This run uses the ASAP7 PDK with modified .lib files. The gates' delay, capacitance and power values were changed, so the results differ from those of the original ASAP7. The other PDK files (.lef, .gds, wire RC) are unchanged.

--- src/rtl/lfsr_sched.sv ---
// lfsr_sched: 5-bit Fibonacci LFSR stepped by a programmable tick divider. Each
// fresh value is handed to exactly one requester through round-robin arbitration.
module lfsr_sched #(
    parameter int NUM_REQ = 4,
    parameter int DIV_W   = 16
) (
    input  logic               clk,
    input  logic               reset,
    input  logic [DIV_W-1:0]   div_val,
    input  logic               step_en,
    input  logic [NUM_REQ-1:0] req,
    output logic [NUM_REQ-1:0] gnt,
    output logic [4:0]         rnd_data,
    output logic               rnd_valid,
    output logic [4:0]         lfsr_q,
    output logic               tick
);

    localparam int PTR_W = $clog2(NUM_REQ);

    typedef enum logic [1:0] {
        EMPTY,
        READY,
        GRANT
    } state_t;

    state_t             state;
    logic [DIV_W-1:0]   count;
    logic [PTR_W-1:0]   rr_ptr;

    logic               wrap;
    logic               advance;
    logic [4:0]         lfsr_next;
    logic [PTR_W:0]     pick;
    logic               pick_vld;
    logic [PTR_W-1:0]   pick_idx;

    // First set request at or after the pointer, wrapping; MSB flags a hit.
    function automatic logic [PTR_W:0] rr_pick(input logic [NUM_REQ-1:0] r,
                                                input logic [PTR_W-1:0]   ptr);
        logic             found;
        logic [PTR_W-1:0] sel;
        logic [PTR_W-1:0] cand;
        found = 1'b0;
        sel   = '0;
        for (int k = 0; k < NUM_REQ; k++) begin
            cand = PTR_W'((int'(ptr) + k) % NUM_REQ);
            if (!found && r[cand]) begin
                found = 1'b1;
                sel   = cand;
            end
        end
        return {found, sel};
    endfunction

    function automatic logic [PTR_W-1:0] ptr_after(input logic [PTR_W-1:0] sel);
        return PTR_W'((int'(sel) + 1) % NUM_REQ);
    endfunction

    assign wrap      = (count >= div_val);
    assign advance   = step_en && wrap;
    assign lfsr_next = {lfsr_q[3:0], lfsr_q[4] ^ lfsr_q[2]};
    assign pick      = rr_pick(req, rr_ptr);
    assign pick_vld  = pick[PTR_W];
    assign pick_idx  = pick[PTR_W-1:0];

    always_ff @(posedge clk) begin
        if (!reset) begin
            state     <= EMPTY;
            count     <= '0;
            rr_ptr    <= '0;
            lfsr_q    <= 5'b00001;
            tick      <= 1'b0;
            gnt       <= '0;
            rnd_valid <= 1'b0;
            rnd_data  <= '0;
        end else begin
            gnt       <= '0;
            rnd_valid <= 1'b0;
            tick      <= 1'b0;

            if (step_en) begin
                if (wrap) begin
                    count <= '0;
                    tick  <= 1'b1;
                end else begin
                    count <= count + DIV_W'(1);
                end
            end

            // The all-zero state would lock the LFSR forever, so it wins over an advance.
            if (lfsr_q == 5'b00000) begin
                lfsr_q <= 5'b00001;
            end else if (advance) begin
                lfsr_q <= lfsr_next;
            end

            case (state)
                EMPTY: begin
                    if (advance) begin
                        state <= READY;
                    end
                end
                READY: begin
                    if (|req) begin
                        state <= GRANT;
                    end
                end
                GRANT: begin
                    if (pick_vld) begin
                        gnt       <= NUM_REQ'(1) << pick_idx;
                        rnd_data  <= lfsr_q;
                        rnd_valid <= 1'b1;
                        rr_ptr    <= ptr_after(pick_idx);
                        // A value arriving on the grant edge is fresh and still unclaimed.
                        state     <= advance ? READY : EMPTY;
                    end else begin
                        state <= READY;
                    end
                end
                default: begin
                    state <= EMPTY;
                end
            endcase
        end
    end

endmodule

--- config.mk ---
export PLATFORM = asap7
export DESIGN_NAME = lfsr_sched
export DESIGN_NICKNAME = d
export VERILOG_FILES = /design/src/rtl/lfsr_sched.sv
export SDC_FILE = /design/constraint.sdc
export NUM_CORES = 1
export LEC_CHECK = 0
export BUFFER_PORTS_ARGS = -buffer_cell BUFx2_ASAP7_75t_R
export CORE_MARGIN = 1
export CORE_UTILIZATION = 30
export CORNER = TC
export CTS_CLUSTER_SIZE = 10
export DETAILED_ROUTE_END_ITERATION = 8
export HOLD_SLACK_MARGIN = 5.0
export PLACE_DENSITY = 0.5
export SYNTH_ARGS = -nofsm -noshare
export SYNTH_HDL_FRONTEND = slang
export SYNTH_SLANG_ARGS = --single-unit
export TC_NLDM_LIB_FILES = /design/modified/asap7sc7p5t_AO_RVT_TT_nldm_211120.lib /design/modified/asap7sc7p5t_INVBUF_RVT_TT_nldm_220122.lib /design/modified/asap7sc7p5t_OA_RVT_TT_nldm_211120.lib /design/modified/asap7sc7p5t_SIMPLE_RVT_TT_nldm_211120.lib /design/modified/asap7sc7p5t_SEQ_RVT_TT_nldm_220123.lib
--- constraint.sdc ---
# times in ps, capacitances in fF
create_clock -name clk -period 400 [get_ports clk]
set_input_delay 100 -clock clk [delete_from_list [all_inputs] [get_ports clk]]
set_output_delay 100 -clock clk [all_outputs]
set_load 2 [all_outputs]
--- asap7_excerpts/config.mk ---
# From asap7/config.mk (excerpt)
# A value set with ?= is a default, which the design's own settings replace.
export DONT_USE_CELLS          = *x1p*_ASAP7* *xp*_ASAP7*
export DONT_USE_CELLS          += SDF* ICG*
export IO_PLACER_H             ?= M4
export IO_PLACER_V             ?= M5
export MIN_ROUTING_LAYER       ?= M2
export MIN_CLK_ROUTING_LAYER   ?= M4
export MAX_ROUTING_LAYER       ?= M7
--- asap7_excerpts/tech.lef ---
# From asap7/lef/asap7_tech_1x_201209.lef (excerpt)
LAYER M1
  TYPE ROUTING ;
  DIRECTION VERTICAL ;
  PITCH 0.036 ;
  WIDTH 0.018 ;
END M1
LAYER M2
  TYPE ROUTING ;
  DIRECTION HORIZONTAL ;
  WIDTH 0.018 ;
  PITCH 0.045 0.036 ;
END M2
LAYER M3
  TYPE ROUTING ;
  DIRECTION VERTICAL ;
  PITCH 0.036 ;
  WIDTH 0.018 ;
END M3
LAYER M4
  TYPE ROUTING ;
  DIRECTION HORIZONTAL ;
  PITCH 0.048 ;
  WIDTH 0.024 ;
END M4
LAYER M5
  TYPE ROUTING ;
  DIRECTION VERTICAL ;
  PITCH 0.048 ;
  WIDTH 0.024 ;
END M5
LAYER M6
  TYPE ROUTING ;
  DIRECTION HORIZONTAL ;
  PITCH 0.064 ;
  WIDTH 0.032 ;
END M6
LAYER M7
  TYPE ROUTING ;
  DIRECTION VERTICAL ;
  PITCH 0.064 ;
  WIDTH 0.032 ;
  TYPE ROUTING ;
  DIRECTION VERTICAL ;
END M7
# From asap7/lef/asap7sc7p5t_28_R_1x_220121a.lef (excerpt)
SITE asap7sc7p5t
  CLASS CORE ;
  SIZE 0.054 BY 0.270 ;
END asap7sc7p5t
--- asap7_excerpts/setRC.tcl ---
# From asap7/setRC.tcl (excerpt)
# Resistance in kohm and capacitance in fF, per um of wire. Final timing uses extracted values instead.
set_layer_rc -layer M2 -resistance 4.62311E-02 -capacitance 1.84542E-01
set_layer_rc -layer M3 -resistance 3.63251E-02 -capacitance 1.53955E-01
set_layer_rc -layer M4 -resistance 2.03083E-02 -capacitance 1.89434E-01
set_layer_rc -layer M5 -resistance 1.93005E-02 -capacitance 1.71593E-01
set_layer_rc -layer M6 -resistance 1.18619E-02 -capacitance 1.76146E-01
set_layer_rc -layer M7 -resistance 1.25311E-02 -capacitance 1.47030E-01
set_wire_rc -signal -resistance 3.23151E-02 -capacitance 1.73323E-01
set_wire_rc -clock -resistance 5.13971E-02 -capacitance 1.44549E-01
--- asap7_excerpts/modified/cells.lib ---
/* Modified .lib (not the original ASAP7 values) */
/* Excerpt of the modified library that the flow read. Cells: for some kinds of gate, the type with
   the most instances after synthesis (run 1). Some cells of the worst setup path after layout (run
   1) are included. Some of that path's arcs have their delay table, with only the index points near
   the path's slews and loads. Where several tables fit an arc's edges, the slowest sets its delay;
   tables that set no delay on this path are left out. Further tables are examples, with their first
   few index points only. All files have the units and conditions of the first. Other cells,
   attributes and tables are omitted. */
/* /design/modified/asap7sc7p5t_AO_RVT_TT_nldm_211120.lib (modified) */
library (asap7sc7p5t_AO_RVT_TT_nldm_211120) {
  delay_model : table_lookup;
  capacitive_load_unit (1,ff);
  leakage_power_unit : "1pW";
  time_unit : "1ps";
  voltage_unit : "1V";
  input_threshold_pct_fall : 50;
  input_threshold_pct_rise : 50;
  nom_voltage : 0.7;
  output_threshold_pct_fall : 50;
  output_threshold_pct_rise : 50;
  slew_lower_threshold_pct_fall : 10;
  slew_lower_threshold_pct_rise : 10;
  slew_upper_threshold_pct_fall : 90;
  slew_upper_threshold_pct_rise : 90;
  lu_table_template (delay_template_7x7_x1) {
    variable_1 : input_net_transition;
    variable_2 : total_output_net_capacitance;
  }
  cell (AO21x1_ASAP7_75t_R) {
    area : 0.08748;
    leakage_power () {
      value : 84.9331;
    }
    pin (Y) {
      direction : output;
      function : "(A1 * A2) + (B)";
      timing () {
        related_pin : "A1";
        timing_sense : positive_unate;
        timing_type : combinational;
        cell_rise (delay_template_7x7_x1) {
          index_1 ("5, 10");
          index_2 ("0.72, 1.44");
          values ( \
            "13.7994, 16.5078", \
            "14.7163, 17.4234" \
          );
        }
      }
    }
    pin (A1) {
      direction : input;
      capacitance : 0.533784;
    }
    pin (A2) {
      direction : input;
      capacitance : 0.547219;
    }
    pin (B) {
      direction : input;
      capacitance : 0.547908;
    }
  }
}
/* /design/modified/asap7sc7p5t_INVBUF_RVT_TT_nldm_220122.lib (modified) */
library (asap7sc7p5t_INVBUF_RVT_TT_nldm_211120) {
  lu_table_template (delay_template_7x7_x1) {
    variable_1 : input_net_transition;
    variable_2 : total_output_net_capacitance;
  }
  cell (BUFx2_ASAP7_75t_R) {
    area : 0.0729;
    leakage_power () {
      value : 85.9484;
    }
    pin (Y) {
      direction : output;
      function : "A";
      timing () {
        related_pin : "A";
        timing_sense : positive_unate;
        timing_type : combinational;
        cell_rise (delay_template_7x7_x1) {
          index_1 ("5, 10");
          index_2 ("1.44, 2.88");
          values ( \
            "16.1108, 19.265", \
            "17.8019, 20.8899" \
          );
        }
      }
    }
    pin (A) {
      direction : input;
      capacitance : 0.496879;
    }
  }
  cell (INVx1_ASAP7_75t_R) {
    area : 0.04374;
    leakage_power () {
      value : 29.1605;
    }
    pin (Y) {
      direction : output;
      function : "!A";
      timing () {
        related_pin : "A";
        timing_sense : negative_unate;
        timing_type : combinational;
        cell_rise (delay_template_7x7_x1) {
          index_1 ("5, 10, 20");
          index_2 ("0.72, 1.44, 2.88");
          values ( \
            "8.56487, 12.2032, 19.3136", \
            "10.7872, 14.4037, 21.468", \
            "14.3756, 18.9331, 26.2441" \
          );
        }
      }
    }
    pin (A) {
      direction : input;
      capacitance : 0.564134;
    }
  }
}
/* /design/modified/asap7sc7p5t_OA_RVT_TT_nldm_211120.lib (modified) */
library (asap7sc7p5t_OA_RVT_TT_nldm_211120) {
  lu_table_template (delay_template_7x7_x1) {
    variable_1 : input_net_transition;
    variable_2 : total_output_net_capacitance;
  }
  cell (OA211x2_ASAP7_75t_R) {
    area : 0.11664;
    leakage_power () {
      value : 107.743;
    }
    pin (Y) {
      direction : output;
      function : "(A1 * B * C) + (A2 * B * C)";
      timing () {
        related_pin : "A1";
        timing_sense : positive_unate;
        timing_type : combinational;
        cell_rise (delay_template_7x7_x1) {
          index_1 ("5, 10, 20");
          index_2 ("1.44, 2.88");
          values ( \
            "22.6628, 26.2695", \
            "23.8766, 27.4878", \
            "26.5429, 30.1411" \
          );
        }
      }
    }
    pin (A1) {
      direction : input;
      capacitance : 0.458806;
    }
    pin (A2) {
      direction : input;
      capacitance : 0.485894;
    }
    pin (B) {
      direction : input;
      capacitance : 0.370183;
    }
    pin (C) {
      direction : input;
      capacitance : 0.380187;
    }
  }
}
/* /design/modified/asap7sc7p5t_SIMPLE_RVT_TT_nldm_211120.lib (modified) */
library (asap7sc7p5t_SIMPLE_RVT_TT_nldm_211120) {
  lu_table_template (delay_template_7x7_x1) {
    variable_1 : input_net_transition;
    variable_2 : total_output_net_capacitance;
  }
  power_lut_template (power_template_7x7_x1) {
    variable_1 : input_transition_time;
    variable_2 : total_output_net_capacitance;
  }
  cell (AND2x4_ASAP7_75t_R) {
    area : 0.1458;
    pin (Y) {
      direction : output;
      function : "(A * B)";
      timing () {
        related_pin : "B";
        timing_sense : positive_unate;
        timing_type : combinational;
        cell_rise (delay_template_7x7_x1) {
          index_1 ("5, 10, 20, 40");
          index_2 ("2.88, 5.76");
          values ( \
            "14.567, 17.3692", \
            "15.7395, 18.5321", \
            "18.2341, 21.0196", \
            "22.0526, 24.9078" \
          );
        }
      }
    }
    pin (A) {
      direction : input;
      capacitance : 1.0535;
    }
    pin (B) {
      direction : input;
      capacitance : 1.01601;
    }
  }
  cell (AND3x1_ASAP7_75t_R) {
    area : 0.08748;
    leakage_power () {
      value : 83.6308;
    }
    pin (Y) {
      direction : output;
      function : "(A * B * C)";
    }
    pin (A) {
      direction : input;
      capacitance : 0.607448;
    }
    pin (B) {
      direction : input;
      capacitance : 0.569605;
    }
    pin (C) {
      direction : input;
      capacitance : 0.568859;
    }
  }
  cell (NAND2x1_ASAP7_75t_R) {
    area : 0.08748;
    leakage_power () {
      value : 65.6896;
    }
    pin (Y) {
      direction : output;
      function : "(!A) + (!B)";
      timing () {
        related_pin : "A";
        timing_sense : negative_unate;
        timing_type : combinational;
        cell_rise (delay_template_7x7_x1) {
          index_1 ("5, 10");
          index_2 ("0.72, 1.44");
          values ( \
            "8.19791, 10.5396", \
            "9.55307, 11.9717" \
          );
        }
      }
      internal_power () {
        related_pin : "B";
        rise_power (power_template_7x7_x1) {
          index_1 ("5, 10");
          index_2 ("0.72, 1.44");
          values ( \
            "0.122154, 0.127013", \
            "0.117348, 0.121155" \
          );
        }
      }
    }
    pin (A) {
      direction : input;
      capacitance : 0.851557;
    }
    pin (B) {
      direction : input;
      capacitance : 0.851685;
    }
  }
  cell (NOR2x1_ASAP7_75t_R) {
    area : 0.08748;
    leakage_power () {
      value : 33.6457;
    }
    pin (Y) {
      direction : output;
      function : "(!A * !B)";
      timing () {
        related_pin : "A";
        timing_sense : negative_unate;
        timing_type : combinational;
        cell_rise (delay_template_7x7_x1) {
          index_1 ("5, 10, 20");
          index_2 ("0.72, 1.44, 2.88");
          values ( \
            "11.6802, 15.211, 22.1669", \
            "13.5724, 17.1312, 24.1233", \
            "16.5768, 20.5368, 27.5664" \
          );
        }
      }
    }
    pin (A) {
      direction : input;
      capacitance : 1.2517;
    }
    pin (B) {
      direction : input;
      capacitance : 1.27147;
    }
  }
  cell (OR3x1_ASAP7_75t_R) {
    area : 0.08748;
    leakage_power () {
      value : 39.5146;
    }
    pin (Y) {
      direction : output;
      function : "(A) + (B) + (C)";
      timing () {
        related_pin : "A";
        timing_sense : positive_unate;
        timing_type : combinational;
        cell_fall (delay_template_7x7_x1) {
          index_1 ("10, 20, 40");
          index_2 ("0.72, 1.44, 2.88");
          values ( \
            "33.7499, 38.2804, 45.7409", \
            "37.3664, 41.8861, 49.3374", \
            "44.2614, 48.8832, 56.4151" \
          );
        }
      }
    }
    pin (A) {
      direction : input;
      capacitance : 0.609254;
    }
    pin (B) {
      direction : input;
      capacitance : 0.569654;
    }
    pin (C) {
      direction : input;
      capacitance : 0.569948;
    }
  }
  cell (OR4x1_ASAP7_75t_R) {
    area : 0.10206;
    pin (Y) {
      direction : output;
      function : "(A) + (B) + (C) + (D)";
      timing () {
        related_pin : "D";
        timing_sense : positive_unate;
        timing_type : combinational;
        cell_fall (delay_template_7x7_x1) {
          index_1 ("20, 40");
          index_2 ("1.44, 2.88");
          values ( \
            "54.9714, 63.2839", \
            "59.2558, 67.5262" \
          );
        }
      }
    }
    pin (A) {
      direction : input;
      capacitance : 0.61406;
    }
    pin (B) {
      direction : input;
      capacitance : 0.568411;
    }
    pin (C) {
      direction : input;
      capacitance : 0.56421;
    }
    pin (D) {
      direction : input;
      capacitance : 0.584249;
    }
  }
  cell (OR5x1_ASAP7_75t_R) {
    area : 0.11664;
    pin (Y) {
      direction : output;
      function : "(A) + (B) + (C) + (D) + (E)";
      timing () {
        related_pin : "D";
        timing_sense : positive_unate;
        timing_type : combinational;
        cell_fall (delay_template_7x7_x1) {
          index_1 ("20, 40");
          index_2 ("1.44, 2.88");
          values ( \
            "65.9895, 75.1609", \
            "70.4782, 79.6227" \
          );
        }
      }
      timing () {
        related_pin : "E";
        timing_sense : positive_unate;
        timing_type : combinational;
        cell_fall (delay_template_7x7_x1) {
          index_1 ("5, 10, 20");
          index_2 ("0.72, 1.44");
          values ( \
            "57.2395, 62.9821", \
            "58.6279, 64.3243", \
            "61.0026, 66.7055" \
          );
        }
      }
    }
    pin (A) {
      direction : input;
      capacitance : 0.532161;
    }
    pin (B) {
      direction : input;
      capacitance : 0.483757;
    }
    pin (C) {
      direction : input;
      capacitance : 0.482046;
    }
    pin (D) {
      direction : input;
      capacitance : 0.482695;
    }
    pin (E) {
      direction : input;
      capacitance : 0.521122;
    }
  }
  cell (XOR2x2_ASAP7_75t_R) {
    area : 0.16038;
    leakage_power () {
      value : 179.471;
    }
    pin (Y) {
      direction : output;
      function : "(A * !B) + (!A * B)";
      timing () {
        related_pin : "B";
        timing_sense : negative_unate;
        timing_type : combinational;
        when : "A";
        cell_rise (delay_template_7x7_x1) {
          index_1 ("20, 40, 80");
          index_2 ("1.44, 2.88");
          values ( \
            "36.6072, 40.2836", \
            "42.3072, 46.0475", \
            "50.4416, 54.1159" \
          );
        }
      }
      internal_power () {
        related_pin : "B";
        when : "!A";
        rise_power (power_template_7x7_x1) {
          index_1 ("5, 10");
          index_2 ("1.44, 2.88");
          values ( \
            "0.164389, 0.16953", \
            "0.162062, 0.167487" \
          );
        }
      }
    }
    pin (A) {
      direction : input;
      capacitance : 0.911629;
    }
    pin (B) {
      direction : input;
      capacitance : 0.962311;
    }
  }
}
/* /design/modified/asap7sc7p5t_SEQ_RVT_TT_nldm_220123.lib (modified) */
library (asap7sc7p5t_SEQ_RVT_TT_nldm_220123) {
  lu_table_template (delay_template_7x7) {
    variable_1 : input_net_transition;
    variable_2 : total_output_net_capacitance;
  }
  power_lut_template (passive_power_template_7x1) {
    variable_1 : input_transition_time;
  }
  cell (DFFHQNx1_ASAP7_75t_R) {
    area : 0.2916;
    leakage_power () {
      value : 110.274;
    }
    pin (QN) {
      direction : output;
      function : "IQN";
      timing () {
        related_pin : "CLK";
        timing_sense : non_unate;
        timing_type : rising_edge;
        cell_fall (delay_template_7x7) {
          index_1 ("20, 40, 80");
          index_2 ("1.44, 2.88, 5.76, 11.52");
          values ( \
            "40.0604, 46.0471, 54.9966, 69.8528", \
            "44.1136, 50.0991, 59.0501, 73.9174", \
            "49.6839, 55.6727, 64.6291, 79.4902" \
          );
        }
      }
    }
    pin (CLK) {
      direction : input;
      capacitance : 0.422515;
      internal_power () {
        when : "(!D * !QN)";
        fall_power (passive_power_template_7x1) {
          index_1 ("5, 10");
          values ( \
            "0.550884, 0.547589" \
          );
        }
      }
    }
    pin (D) {
      direction : input;
      capacitance : 0.497352;
    }
    ff (IQN,IQNN) {
      clocked_on : "CLK";
      next_state : "!D";
    }
  }
}
# results with the modified .lib
# Yosys cells after proc, flatten, opt, wreduce, memory -nomap -nowiden
# Cells that the tools add are included.
word_totals:
  ff_bits: 36
  in_bits: 23
  output_inout_bits: 16
  word_cells: 65
classes:
  n_addsub: 5
  magnitude_cmp: 5
  eq_ne: 4
  shift: 1
  muxes: 24
  n_bitwise: 2
  reduce_logical: 16
op_table:
  columns: ["cell", "count"]
  rows:
  - ["adder 16 x 1 -> 16 bit (second input constant)", 1]
  - ["greater-or-equal comparator 16 bit", 1]
  - ["2-to-1 mux 16 bit", 1]
  - ["less-than comparator 2 x 3 -> 1 bit (second input constant)", 4]
  - ["2-to-1 mux 1 bit", 12]
  - ["2-to-1 mux 2 bit", 6]
  - ["binary-select mux 1 bit (select 2 bit)", 4]
  - ["AND reduction 2 bit", 4]
  - ["one-hot mux 2 bit (3 select lines)", 1]
  - ["zero test 5 bit", 1]
  - ["adder 2 x 1 -> 2 bit (second input constant)", 2]
  - ["adder 2 bit (second input constant)", 2]
  - ["logical AND 1 bit", 4]
  - ["!= test 2 bit (second input constant)", 2]
  - ["OR reduction 4 bit", 1]
  - ["left shift 1 x 2 -> 4 bit (first input constant)", 1]
  - ["zero test 1 bit", 3]
  - ["AND reduction 3 bit", 1]
  - ["equality test 2 x 1 -> 1 bit (second input constant)", 1]
  - ["equality test 2 bit (second input constant)", 1]
  - ["zero test 2 bit", 1]
  - ["OR reduction 2 bit", 1]
  - ["NOT 1 bit", 1]
  - ["XOR 1 bit", 1]

# Longest topological paths before layout
# Gate-level depths: netlist (run 1).
logic_depth:
  word_depth: 14
  mapped_depth: 8
  ltp_nobuf: 6

# Worst setup path after synthesis (run 1)
# No wires, ideal clock.
synth_path:
  path_kind: "in2reg"
  from: "in step_en"
  to: "reg count[15]"
  setup_time_ps: 8.6
  t_arrival_ps: 378.8
  slack_ps: 12.5
  path_stages: 6
  n_path_buf: 0
  cell_sequence: "INVx1 > OR5x1 > OR5x1 > OR4x1 > XOR2x2 > AND2x4"
synth_rtl:
  columns: ["element", "line", "source"]
  rows:
  - ["from (decl)", "10", "input logic step_en,"]
  - ["to (signal assigned)", "87", "count <= count + DIV_W'(1);"]
  - ["to (decl)", "28", "logic [DIV_W-1:0] count;"]

# Worst setup path in the final report (run 1)
layout_path:
  from: "reg count[4]"
  to: "reg count[15]"
layout_between:
  elab_chain_len: 2
layout_lines:
  columns: ["element", "line", "source"]
  rows:
  - ["adder 16 x 1 -> 16 bit / greater-or-equal comparator 16 bit (equally long branches)", "87, 60", null]
  - ["2-to-1 mux 16 bit *", "83", "if (wrap) begin"]
# Every way passes the cells marked *; elsewhere a longest branch is shown, timed or not.
# A chain may end at the register's enable or synchronous reset.

# Cells and area after synthesis (run 1), for the excerpt's cell types
synth_cells_by_type:
  columns: ["cell_type", "count", "area_um2"]
  rows:
  - ["DFFHQNx1", 36, 10.498]
  - ["INVx1", 26, 1.137]
  - ["NAND2x1", 22, 1.925]
  - ["AND3x1", 21, 1.837]
  - ["BUFx2", 21, 1.531]
  - ["XOR2x2", 14, 2.245]
  - ["OA211x2", 13, 1.516]
  - ["OR3x1", 11, 0.962]
  - ["AO21x1", 4, 0.350]
  - ["OR5x1", 2, 0.233]
  - ["OR4x1", 2, 0.204]
  - ["AND2x4", 1, 0.146]
  - ["NOR2x1", 1, 0.087]
  - ["other types (19)", 49, 6.036]
  - ["total", 223, 28.708]

# Worst setup path after layout (run 1), arc by arc
# Loads are pin plus wire capacitance. Wire resistance can move a delay away from a plain table lookup.
layout_launch:
  path_kind: "reg2reg"
  launch_clk_at_ps: 46.7
layout_arcs:
  columns: ["cell_type", "pins", "edges", "input_wire_delay_ps", "in_slew_ps", "fanout", "load_fF", "cell_delay_ps"]
  rows:
  - ["DFFHQNx1", "CLK to QN", "rise to fall", 0.0, 28.3, 6, 5.01, 54.1]
  - ["OR3x1", "A to Y", "fall to fall", 0.5, 36.7, 1, 0.70, 43.0]
  - ["OR5x1", "E to Y", "fall to fall", 0.1, 15.3, 2, 1.38, 65.0]
  - ["OR5x1", "D to Y", "fall to fall", 0.1, 26.7, 2, 1.54, 68.1]
  - ["OR4x1", "D to Y", "fall to fall", 0.2, 28.5, 2, 1.61, 57.7]
  - ["XOR2x2", "B to Y", "fall to rise", 0.1, 26.0, 1, 1.06, 37.3]
  - ["AND2x4", "B to Y", "rise to rise", 0.1, 10.9, 1, 0.70, 13.8]
layout_path_end:
  t_arrival_ps: 386.7
  t_required_ps: 438.2
  slack_ps: 51.5

# results with the modified .lib
==> results_dict.tcl, run 1 <==
set metrics [dict create \
    critical_path_class "flop to flop" \
    ctsResizeCount 0 \
    cts-root-buf "BUFx2" \
    io_buffers 38 \
    boundaryPins 39 \
    dp.cells 313 \
    period_share 0.8713 \
    routed_wirelength_um 479 \
    rows 35 \
    syn-num-nets 246 \
    grt_usage 0.04339 \
    grt_pass1_vias 1899 \
    cts_hold_buf 0 \
    yosys_warnings 1 \
    fin_crit_ps 348.5 \
    grt.overflow.total 0 \
    drc_errors 0 \
    design.core.area_um2 91.85 \
    antenna_cells 0 \
    power_mw 0.1654 \
    cts_made_buffers 5 \
    worst_pin_slew_ps 81.53 \
    vias_per_cell 5.881 \
    fin_cells 320 \
    yosysUniqueCellTypes 32 \
    cts_buffer_depth 2 \
    async_reset_ff_frac 0 \
    initial_core_util 0.3125 \
    netlist_instances 223 \
    crit_arrival_ps 387 \
    ys_seq_area_frac 0.3657 \
    htree_levels 2 \
    grt_max_degree 20 \
    die-area_um2 138.8 \
    cp-end-kind "flop" \
    cts_tree "built" \
    antenna_left 0 \
    dp_hpwl_um 372.4 \
    maxCapViolCount 0 \
    grt_first_pass_wirelength_um 786 \
    setup_viol 0 \
    hold_ws_ps 46.35 \
    synth.cell_area_um2 28.71 \
    cp_max_fo 6 \
    totalNegativeSetupSlack_ps 0 \
    ir_drop_mv 1.283 \
    num_vias 1882 \
    hold_viol_final 0 \
    start_kind "flop" \
    syn_avg_cell_area_um2 0.1287 \
    rsz0062_at_grt "false" \
    die_height_um 11.78 \
    first_pass_iters 3 \
    max_slew_margin 0.7452 \
    area_delta_synth_final_pct 14.37 \
    final_layout_size_suffix_gt1_frac 0.3960 \
    maxSlewViolCount 0 \
    status "complete, no violations" \
    clk_latency_ps 47 \
    die_w_um 11.78 \
    drt_iter0_drc 26 \
    fmax_mhz 2869 \
    gp_congestion 0.5083 \
    clk_pin_slew_ps 28 \
    wl_per_cell_um 1.497 \
    hold_path.class "flop to flop" \
    fin_skew_ps 4.550 \
    clock-sinks 36 \
    power_density_nw_per_um2 5037 \
    postCtsSetupRepairBufs 0 \
    nets 273 \
    ys_seq_elements 36 \
    p_leak_nw 18.20 \
    ys.flop_type "DFFHQNx1" \
    required_ps 438 \
]
## sequential cells by signal, summed over array words and instances, names as in the netlist
signal	count
count	16
lfsr_q	5
rnd_data	5
gnt	4
rr_ptr	2
state	2
rnd_valid	1
tick	1
## cell usage after synthesis, types with 3 or more instances
cell	count	area, µm²
AO21x1	4	0.3499
AND2x2	4	0.3499
OA211x2	13	1.516
BUFx2	21	1.531
INVx1	26	1.137
OA21x2	5	0.5103
AOI21x1	3	0.3499
OAI21x1	4	0.4666
OAI22x1	4	0.5832
AND4x1	6	0.6124
OR2x2	7	0.6124
OR3x1	11	0.9623
NAND2x1	22	1.925
XOR2x2	14	2.245
DFFHQNx1	36	10.50
AND3x1	21	1.837
## per-layer routing
metal / routed length [µm] / global-route usage / up-vias
M4: 31 / 0.01842 / 29
M3: 219 / 0.08714 / 59
M5: 23 / 0.01543 / 0
M7: 0 / 0 / -
M6: 0 / 0 / 0
M2: 204 / 0.09086 / 984
M1: - / - / 810
## cell type report
type	instances	area (µm²)
Fill cell	465	59.02
Multi-Input combinational cell	139	15.40
Sequential cell	36	10.50
Timing Repair Buffer	42	3.120
Tap cell	70	2.041
Inverter	26	1.137
Clock buffer	7	0.6415
## power breakdown
part	internal [mW]	switching (mW)	leakage [nW]	total (mW)
Combinational	0.00722	0.00807	14.0	0.0153
Sequential	0.102	0.00101	3.78	0.103
Clock	0.0162	0.0306	0.451	0.0468
## through the flow
step                setup slack, ps  instance area (µm²)    util
floorplan                     12.54                28.71       -
global placement              26.39                32.19  0.3505
detailed placement            24.50                32.19  0.3505
CTS                           51.42                32.83  0.3575
global route                  43.71                32.83  0.3575
finish                        51.47                32.83  0.3575
## layout by cell type, fill, tap and decap left out, types with 2 or more instances in the layout
cell	synthesis	layout
BUFx2	21	44
DFFHQNx1	36	36
INVx1	26	26
NAND2x1	22	22
AND3x1	21	21
XOR2x2	14	14
OA211x2	13	13
OR3x1	11	11
OR2x2	7	7
AND4x1	6	6
OA21x2	5	5
OAI22x1	4	4
AND2x2	4	4
OAI21x1	4	4
AO21x1	4	4
BUFx3	0	4
AOI21x1	3	3
AOI211x1	2	2
OA22x2	2	2
AO221x1	2	2
OR5x1	2	2
OR4x1	2	2
XNOR2x2	2	2
## critical path, cell delays in order, from the launching register on
cell and delay (ps):
DFFHQNx1 54, OR3x1 43, OR5x1 65, OR5x1 68
OR4x1 58, XOR2x2 37, AND2x4 14
## path summary, 6_finish.rpt
check                start   endpoint  slack (ps)  depth (start not counted)
setup / recovery  count[4]  count[15]          51                          6
hold / removal    state[1]   state[1]          46                          1
setup reg to reg  count[4]  count[15]          51                          6
hold reg to reg   state[1]   state[1]          46                          1
## kinds of logic (layout without fill, tap and decap cells)
group / after synthesis / in the layout / synth area share
AOI/OAI and AO/OA: 44 / 44 / 0.1945
xor gates and xnor gates: 16 / 16 / 0.08939
buffers and inverters: 48 / 75 / 0.09802
and+or+nand+nor: 79 / 79 / 0.2524
DFF: 36 / 36 / 0.3657
No activity file was read; power rests on OpenSTA's default activity.
==> run 2: changes to the inputs <==
--- a/config.mk
+++ b/config.mk
@@ -5,14 +5,15 @@
 export SDC_FILE = /design/constraint.sdc
 export NUM_CORES = 1
 export LEC_CHECK = 0
-export BUFFER_PORTS_ARGS = -buffer_cell BUFx2_ASAP7_75t_R
+export ABC_AREA = 1
 export CORE_MARGIN = 1
 export CORE_UTILIZATION = 30
 export CORNER = TC
 export CTS_CLUSTER_SIZE = 10
 export DETAILED_ROUTE_END_ITERATION = 8
+export DONT_BUFFER_PORTS = 1
 export HOLD_SLACK_MARGIN = 5.0
-export PLACE_DENSITY = 0.5
+export PLACE_DENSITY = 0.47
 export SYNTH_ARGS = -nofsm -noshare
 export SYNTH_HDL_FRONTEND = slang
 export SYNTH_SLANG_ARGS = --single-unit
# results with the modified .lib
==> run 2 against run 1 <==
  * Synthesized cell count increased by 35%
  * Final area increased by 14%
  * Via count increased by 18%
  * First-iteration DRC count increased by 38%
==> results_dict.tcl, run 2 <==
set metrics [dict create \
    totalNegativeSetupSlack_ps 0 \
    maxSlewViolCount 0 \
    nFillCells 584 \
    synth.cell_area_um2 35.74 \
    async_reset_ff_frac 0 \
    grt_first_pass_wirelength_um 958 \
    num_vias 2215 \
    hold_path.class "flop to flop" \
    die_height_um 12.91 \
    required_ps 444 \
    cp-end-kind "flop" \
    rows 40 \
    cts_made_buffers 5 \
    drt_iter0_drc 36 \
    wl_per_cell_um 1.591 \
    cts-root-buf "BUFx4" \
    placed_cell_area_um2 36.68 \
    regMostFlops "count" \
    nets 316 \
    ys_seq_area_frac 0.2938 \
    synth_comb_area_leader "simple AND/OR/NAND/NOR gates" \
    power_density_nw_per_um2 4637 \
    design.core.area_um2 117.2 \
    yosys_warnings 1 \
    critical_path_class "flop to flop" \
    grt_usage 0.04445 \
    synthAdderAreaFrac 0.003672 \
    fmax_mhz 3380 \
    ir_drop_mv 1.534 \
    dp_slack_ps 79.68 \
    htree_levels 2 \
    synth_xor_area_frac 0.03631 \
    routed_wirelength_um 595 \
    dp_hpwl_um 485.9 \
    grt.overflow.total 0 \
    reg2reg_to "rr_ptr[0]" \
    first_pass_iters 2 \
    dp.cells 366 \
    synthSimpleGateAreaFrac 0.3701 \
    cts_buffer_depth 2 \
    worst_slack_ps 104.2 \
    vias_per_cell 5.922 \
    postCtsSetupRepairBufs 0 \
    crit_arrival_ps 340 \
    grt_pass1_vias 2099 \
    top_regs "count (16), lfsr_q (5), rnd_data (5)" \
    worst_pin_slew_ps 117.2 \
    antenna_cells 0 \
    fin_skew_ps 3.266 \
    period_share 0.7395 \
    die-area_um2 166.8 \
    max_slew_margin 0.6338 \
    final_common_cell "INVx1" \
    power_mw 0.1740 \
    ctsResizeCount 0 \
    largest_register_ff_count 16 \
    synth_compound_area_frac 0.1885 \
    synthTopCellsByArea "DFFHQNx1, NAND2x1, AOI21x1" \
    initial_core_util 0.3049 \
    die_w_um 12.91 \
    gp_congestion 0.5245 \
    rsz0062_at_grt "false" \
    r2r_setup_slack_ps 104 \
    fin_crit_ps 295.8 \
    syn_avg_cell_area_um2 0.1191 \
    netlist_top_cells_count "INVx1, NAND2x1, DFFHQNx1" \
    clk_latency_ps 51 \
    worstHoldEndpoint "count[13]" \
    r2r_start "rr_ptr[0]" \
    p_leak_nw 20.69 \
    clk_pin_slew_ps 19 \
    drc_errors 0 \
    ys.flop_type "DFFHQNx1" \
    boundaryPins 39 \
    antenna_left 0 \
    cts_tree "built" \
    stdcell_area_um2 37.51 \
    syn-num-nets 323 \
    utilization 0.3200 \
    status "complete, no violations" \
    synth_top_area_share 0.2938 \
    synth_top_area_cell "DFFHQNx1" \
    setup_viol 0 \
    hold_ws_ps 46.03 \
    clock-sinks 36 \
    netlist_instances 300 \
    maxCapViolCount 0 \
    area_delta_synth_final_pct 4.976 \
    io_buffers 0 \
    synth.most_common_cell "INVx1" \
    cp_max_fo 11 \
    r2r_cells 7 \
    start_kind "flop" \
    ys_seq_elements 36 \
    yosysUniqueCellTypes 32 \
    grt_max_degree 15 \
    fin_cells 374 \
    hold_depth 1 \
    cts_hold_buf 0 \
    final_cell_mix "INVx1, NAND2x1, DFFHQNx1, AOI21x1, NOR2x1" \
    final_layout_size_suffix_gt1_frac 0.2177 \
    hp-start "count[13]" \
    hold_viol_final 0 \
]
run 2: report_power, final:
part,internal [mW],leakage [nW],switching (mW),total [mW]
Clock,0.0226,0.612,0.0326,0.0552
Sequential,0.103,3.78,0.000724,0.103
Combinational,0.00625,16.3,0.00926,0.0155
Total,0.131,20.7,0.0426,0.174
run 2: routing by layer:
layer / global-route usage / up-vias / wire length [µm]
M1: - / 937 / -
M2: 0.1037 / 1168 / 264
M3: 0.07971 / 88 / 255
M4: 0.02140 / 22 / 55
M5: 0.01441 / 0 / 20
M6: 0 / 0 / 0
M7: 0 / - / 0
run 2: worst max-delay path, stage by stage, from the launching register on:
cell	delay, ps
DFFHQNx1	63
INVx3	31
AOI211x1	28
NAND3x1	24
NAND3x1	32
INVx1	56
OA21x2	31
OA21x2	18
run 2: how the worst max path moves through the flow:
| stage | startpoint | end | slack (ps) |
|---|---|---|---|
| final | rr_ptr[0] | rr_ptr[0] | 104 |
| after CTS | rr_ptr[0] | rr_ptr[0] | 99 |
| after floorplan | div_val[15] | count[3] | 130 |
| after global placement | req[2] | rr_ptr[0] | 81 |
| after detailed placement | req[2] | rr_ptr[0] | 80 |
| after global routing | rr_ptr[0] | rr_ptr[0] | 91 |
run 2: cells by family (layout without fill, tap and decap cells):
kind of cell    count (synthesis)  after routing
fa+ha+maj                       1              1
buf+inv                        68             62
compound gates                 61             61
xor+xnor                        8              8
flops                          36             36
simple gates                  126            126
run 2: layout make-up:
class	instances	area (µm²)	share of cell area
clock buffers	8	0.8311	0.02215
inverters	54	2.464	0.06568
multi-input cells	196	21.39	0.5702
flip-flops and latches	36	10.50	0.2798
well taps	80	2.333	0.06218
==> run 3: changes to the inputs <==
--- a/config.mk
+++ b/config.mk
@@ -5,7 +5,7 @@
 export SDC_FILE = /design/constraint.sdc
 export NUM_CORES = 1
 export LEC_CHECK = 0
-export ABC_AREA = 1
+export ABC_AREA = 0
 export CORE_MARGIN = 1
 export CORE_UTILIZATION = 30
 export CORNER = TC
==> constraint.sdc (replaced) <==
# times in ps, capacitances in fF
create_clock -name clk -period 260 [get_ports clk]
set_input_delay 65 -clock clk [delete_from_list [all_inputs] [get_ports clk]]
set_output_delay 65 -clock clk [all_outputs]
set_load 2 [all_outputs]
# results with the modified .lib
==> run 3 against run 2 <==
  * The flow now finishes with violations (setup timing)
  * Hold slack worse by 30 ps
  * Clock power up 40%
  * Largest power group unchanged
  * Clock skew increased by 0.85 ps
==> results_dict.tcl, run 3 (synthesized netlist as in run 1, its figures left out) <==
set metrics [dict create \
    power_mw 0.2520 \
    nets 262 \
    max_slew_margin 0.8436 \
    fin_crit_ps 310.8 \
    period_share 1.195 \
    grt_first_pass_wirelength_um 813 \
    top_regs "count (16), lfsr_q (5), rnd_data (5)" \
    cts_made_buffers 5 \
    clock-sinks 36 \
    critical_path_class "flop to flop" \
    cts_tree "built" \
    cp-end-kind "flop" \
    clk_pin_slew_ps 31 \
    gp_congestion 0.4951 \
    num_vias 1877 \
    start_kind "flop" \
    crit_arrival_ps 349 \
    final_cell_mix "DFFHQNx1, INVx1, BUFx3, AND3x1, NAND2x1" \
    drt_iter0_drc 60 \
    io_buffers 0 \
    violations "setup timing" \
    first_pass_iters 2 \
    cts-root-buf "BUFx2" \
    fmax_mhz 3218 \
    die_height_um 11.78 \
    final_common_cell "DFFHQNx1" \
    boundaryPins 39 \
    hold_path.class "primary input to flop" \
    crit_path_max_incr_delay_ps 65 \
    design.core.area_um2 91.85 \
    hold_ws_ps 16.11 \
    status "complete, but fails checks" \
    htree_levels 2 \
    grt_usage 0.04527 \
    crit_family "simple AND/OR/NAND/NOR gates" \
    grt_pass1_vias 1855 \
    cts_buffer_depth 2 \
    power_density_nw_per_um2 7604 \
    antenna_left 0 \
    hold_viol_final 0 \
    required_ps 298 \
    grt_max_degree 20 \
    setup_viol 7 \
    largest_register_ff_count 16 \
    clk_latency_ps 47 \
    routed_wirelength_um 502 \
    path_cells "OR2x2 -> OR5x1 -> OR5x1 -> OR4x1 -> XOR2x2 -> AND2x4" \
    maxCapViolCount 0 \
    area_delta_synth_final_pct 15.44 \
    grt.overflow.total 0 \
    cp_slowest_cell "OR5x1" \
    fin_skew_ps 4.115 \
    die_w_um 11.78 \
    dp_hpwl_um 384.3 \
    maxSlewViolCount 0 \
    rows 35 \
    antenna_cells 0 \
    crit_buf_inv 0 \
    path_common_cell "OR5x1" \
    ir_drop_mv 2.002 \
    rsz0062_at_grt "true" \
    final_layout_size_suffix_gt1_frac 0.3875 \
    wl_per_cell_um 1.619 \
    p_leak_nw 20.64 \
    cp_max_fo 2 \
    regMostFlops "count" \
    initial_core_util 0.3125 \
    worst_pin_slew_ps 50.05 \
    worst_slack_ps -50.80 \
    die-area_um2 138.8 \
    drc_errors 0 \
    vias_per_cell 6.055 \
]
[run 3: final cells by class]
class | count | area [µm²]
flip-flops and latches | 36 | 10.50
fillers | 455 | 58.71
clock inverters | 1 | 0.07290
repair buffers | 31 | 3.120
clock buffers | 7 | 0.6415
multi-input cells | 139 | 15.63
well taps | 70 | 2.041
inverters | 26 | 1.137
[run 3: worst paths after layout]
kind,start,endpoint,slack (ps),cells after the start
setup / recovery,count[2],count[15],-51,6
hold / removal,reset,count[0],16,1
setup reg to reg,count[2],count[15],-51,6
hold reg to reg,state[1],state[1],45,1
[run 3: power breakdown]
part	leakage [nW]	internal [mW]	switching, mW	total, mW
logic	16.4	0.00917	0.00792	0.0171
registers	3.78	0.157	0.000437	0.158
clock network	0.495	0.0260	0.0512	0.0772
[run 3: repair_timing]
action	4_1_cts	5_1_grt
setup endpoints to repair	10	20
pin swaps	11	12
setup buffers	3	3
hold buffers	0	0
gates resized for setup	4	7
cloned	0	1
[run 3: stage by stage]
stage	setup TNS, ps	setup slack (ps)	cell area [µm²]	cells	util
6_report	-169.8	-50.80	33.14	310	0.3608
5_1_grt	-245.6	-59.40	33.14	310	0.3608
4_1_cts	-228.4	-63.60	32.32	306	0.3519
3_5_place_dp	-260.9	-67.52	31.17	295	0.3394
3_3_place_gp	-251.0	-64.77	31.17	295	0.3394
2_1_floorplan	-384.4	-107.5	28.75	223	-
[run 3: routing by layer]
metal / vias to the layer above / part of all wire / track usage / wire (µm)
M2: 1001 / 0.43 / 0.09654 / 216
M6: 0 / 0 / 0 / 0
M3: 68 / 0.44 / 0.08804 / 222
M7: - / 0 / 0 / 0
M1: 789 / - / - / -
M5: 0 / 0.038 / 0.01301 / 19
M4: 19 / 0.088 / 0.02397 / 44
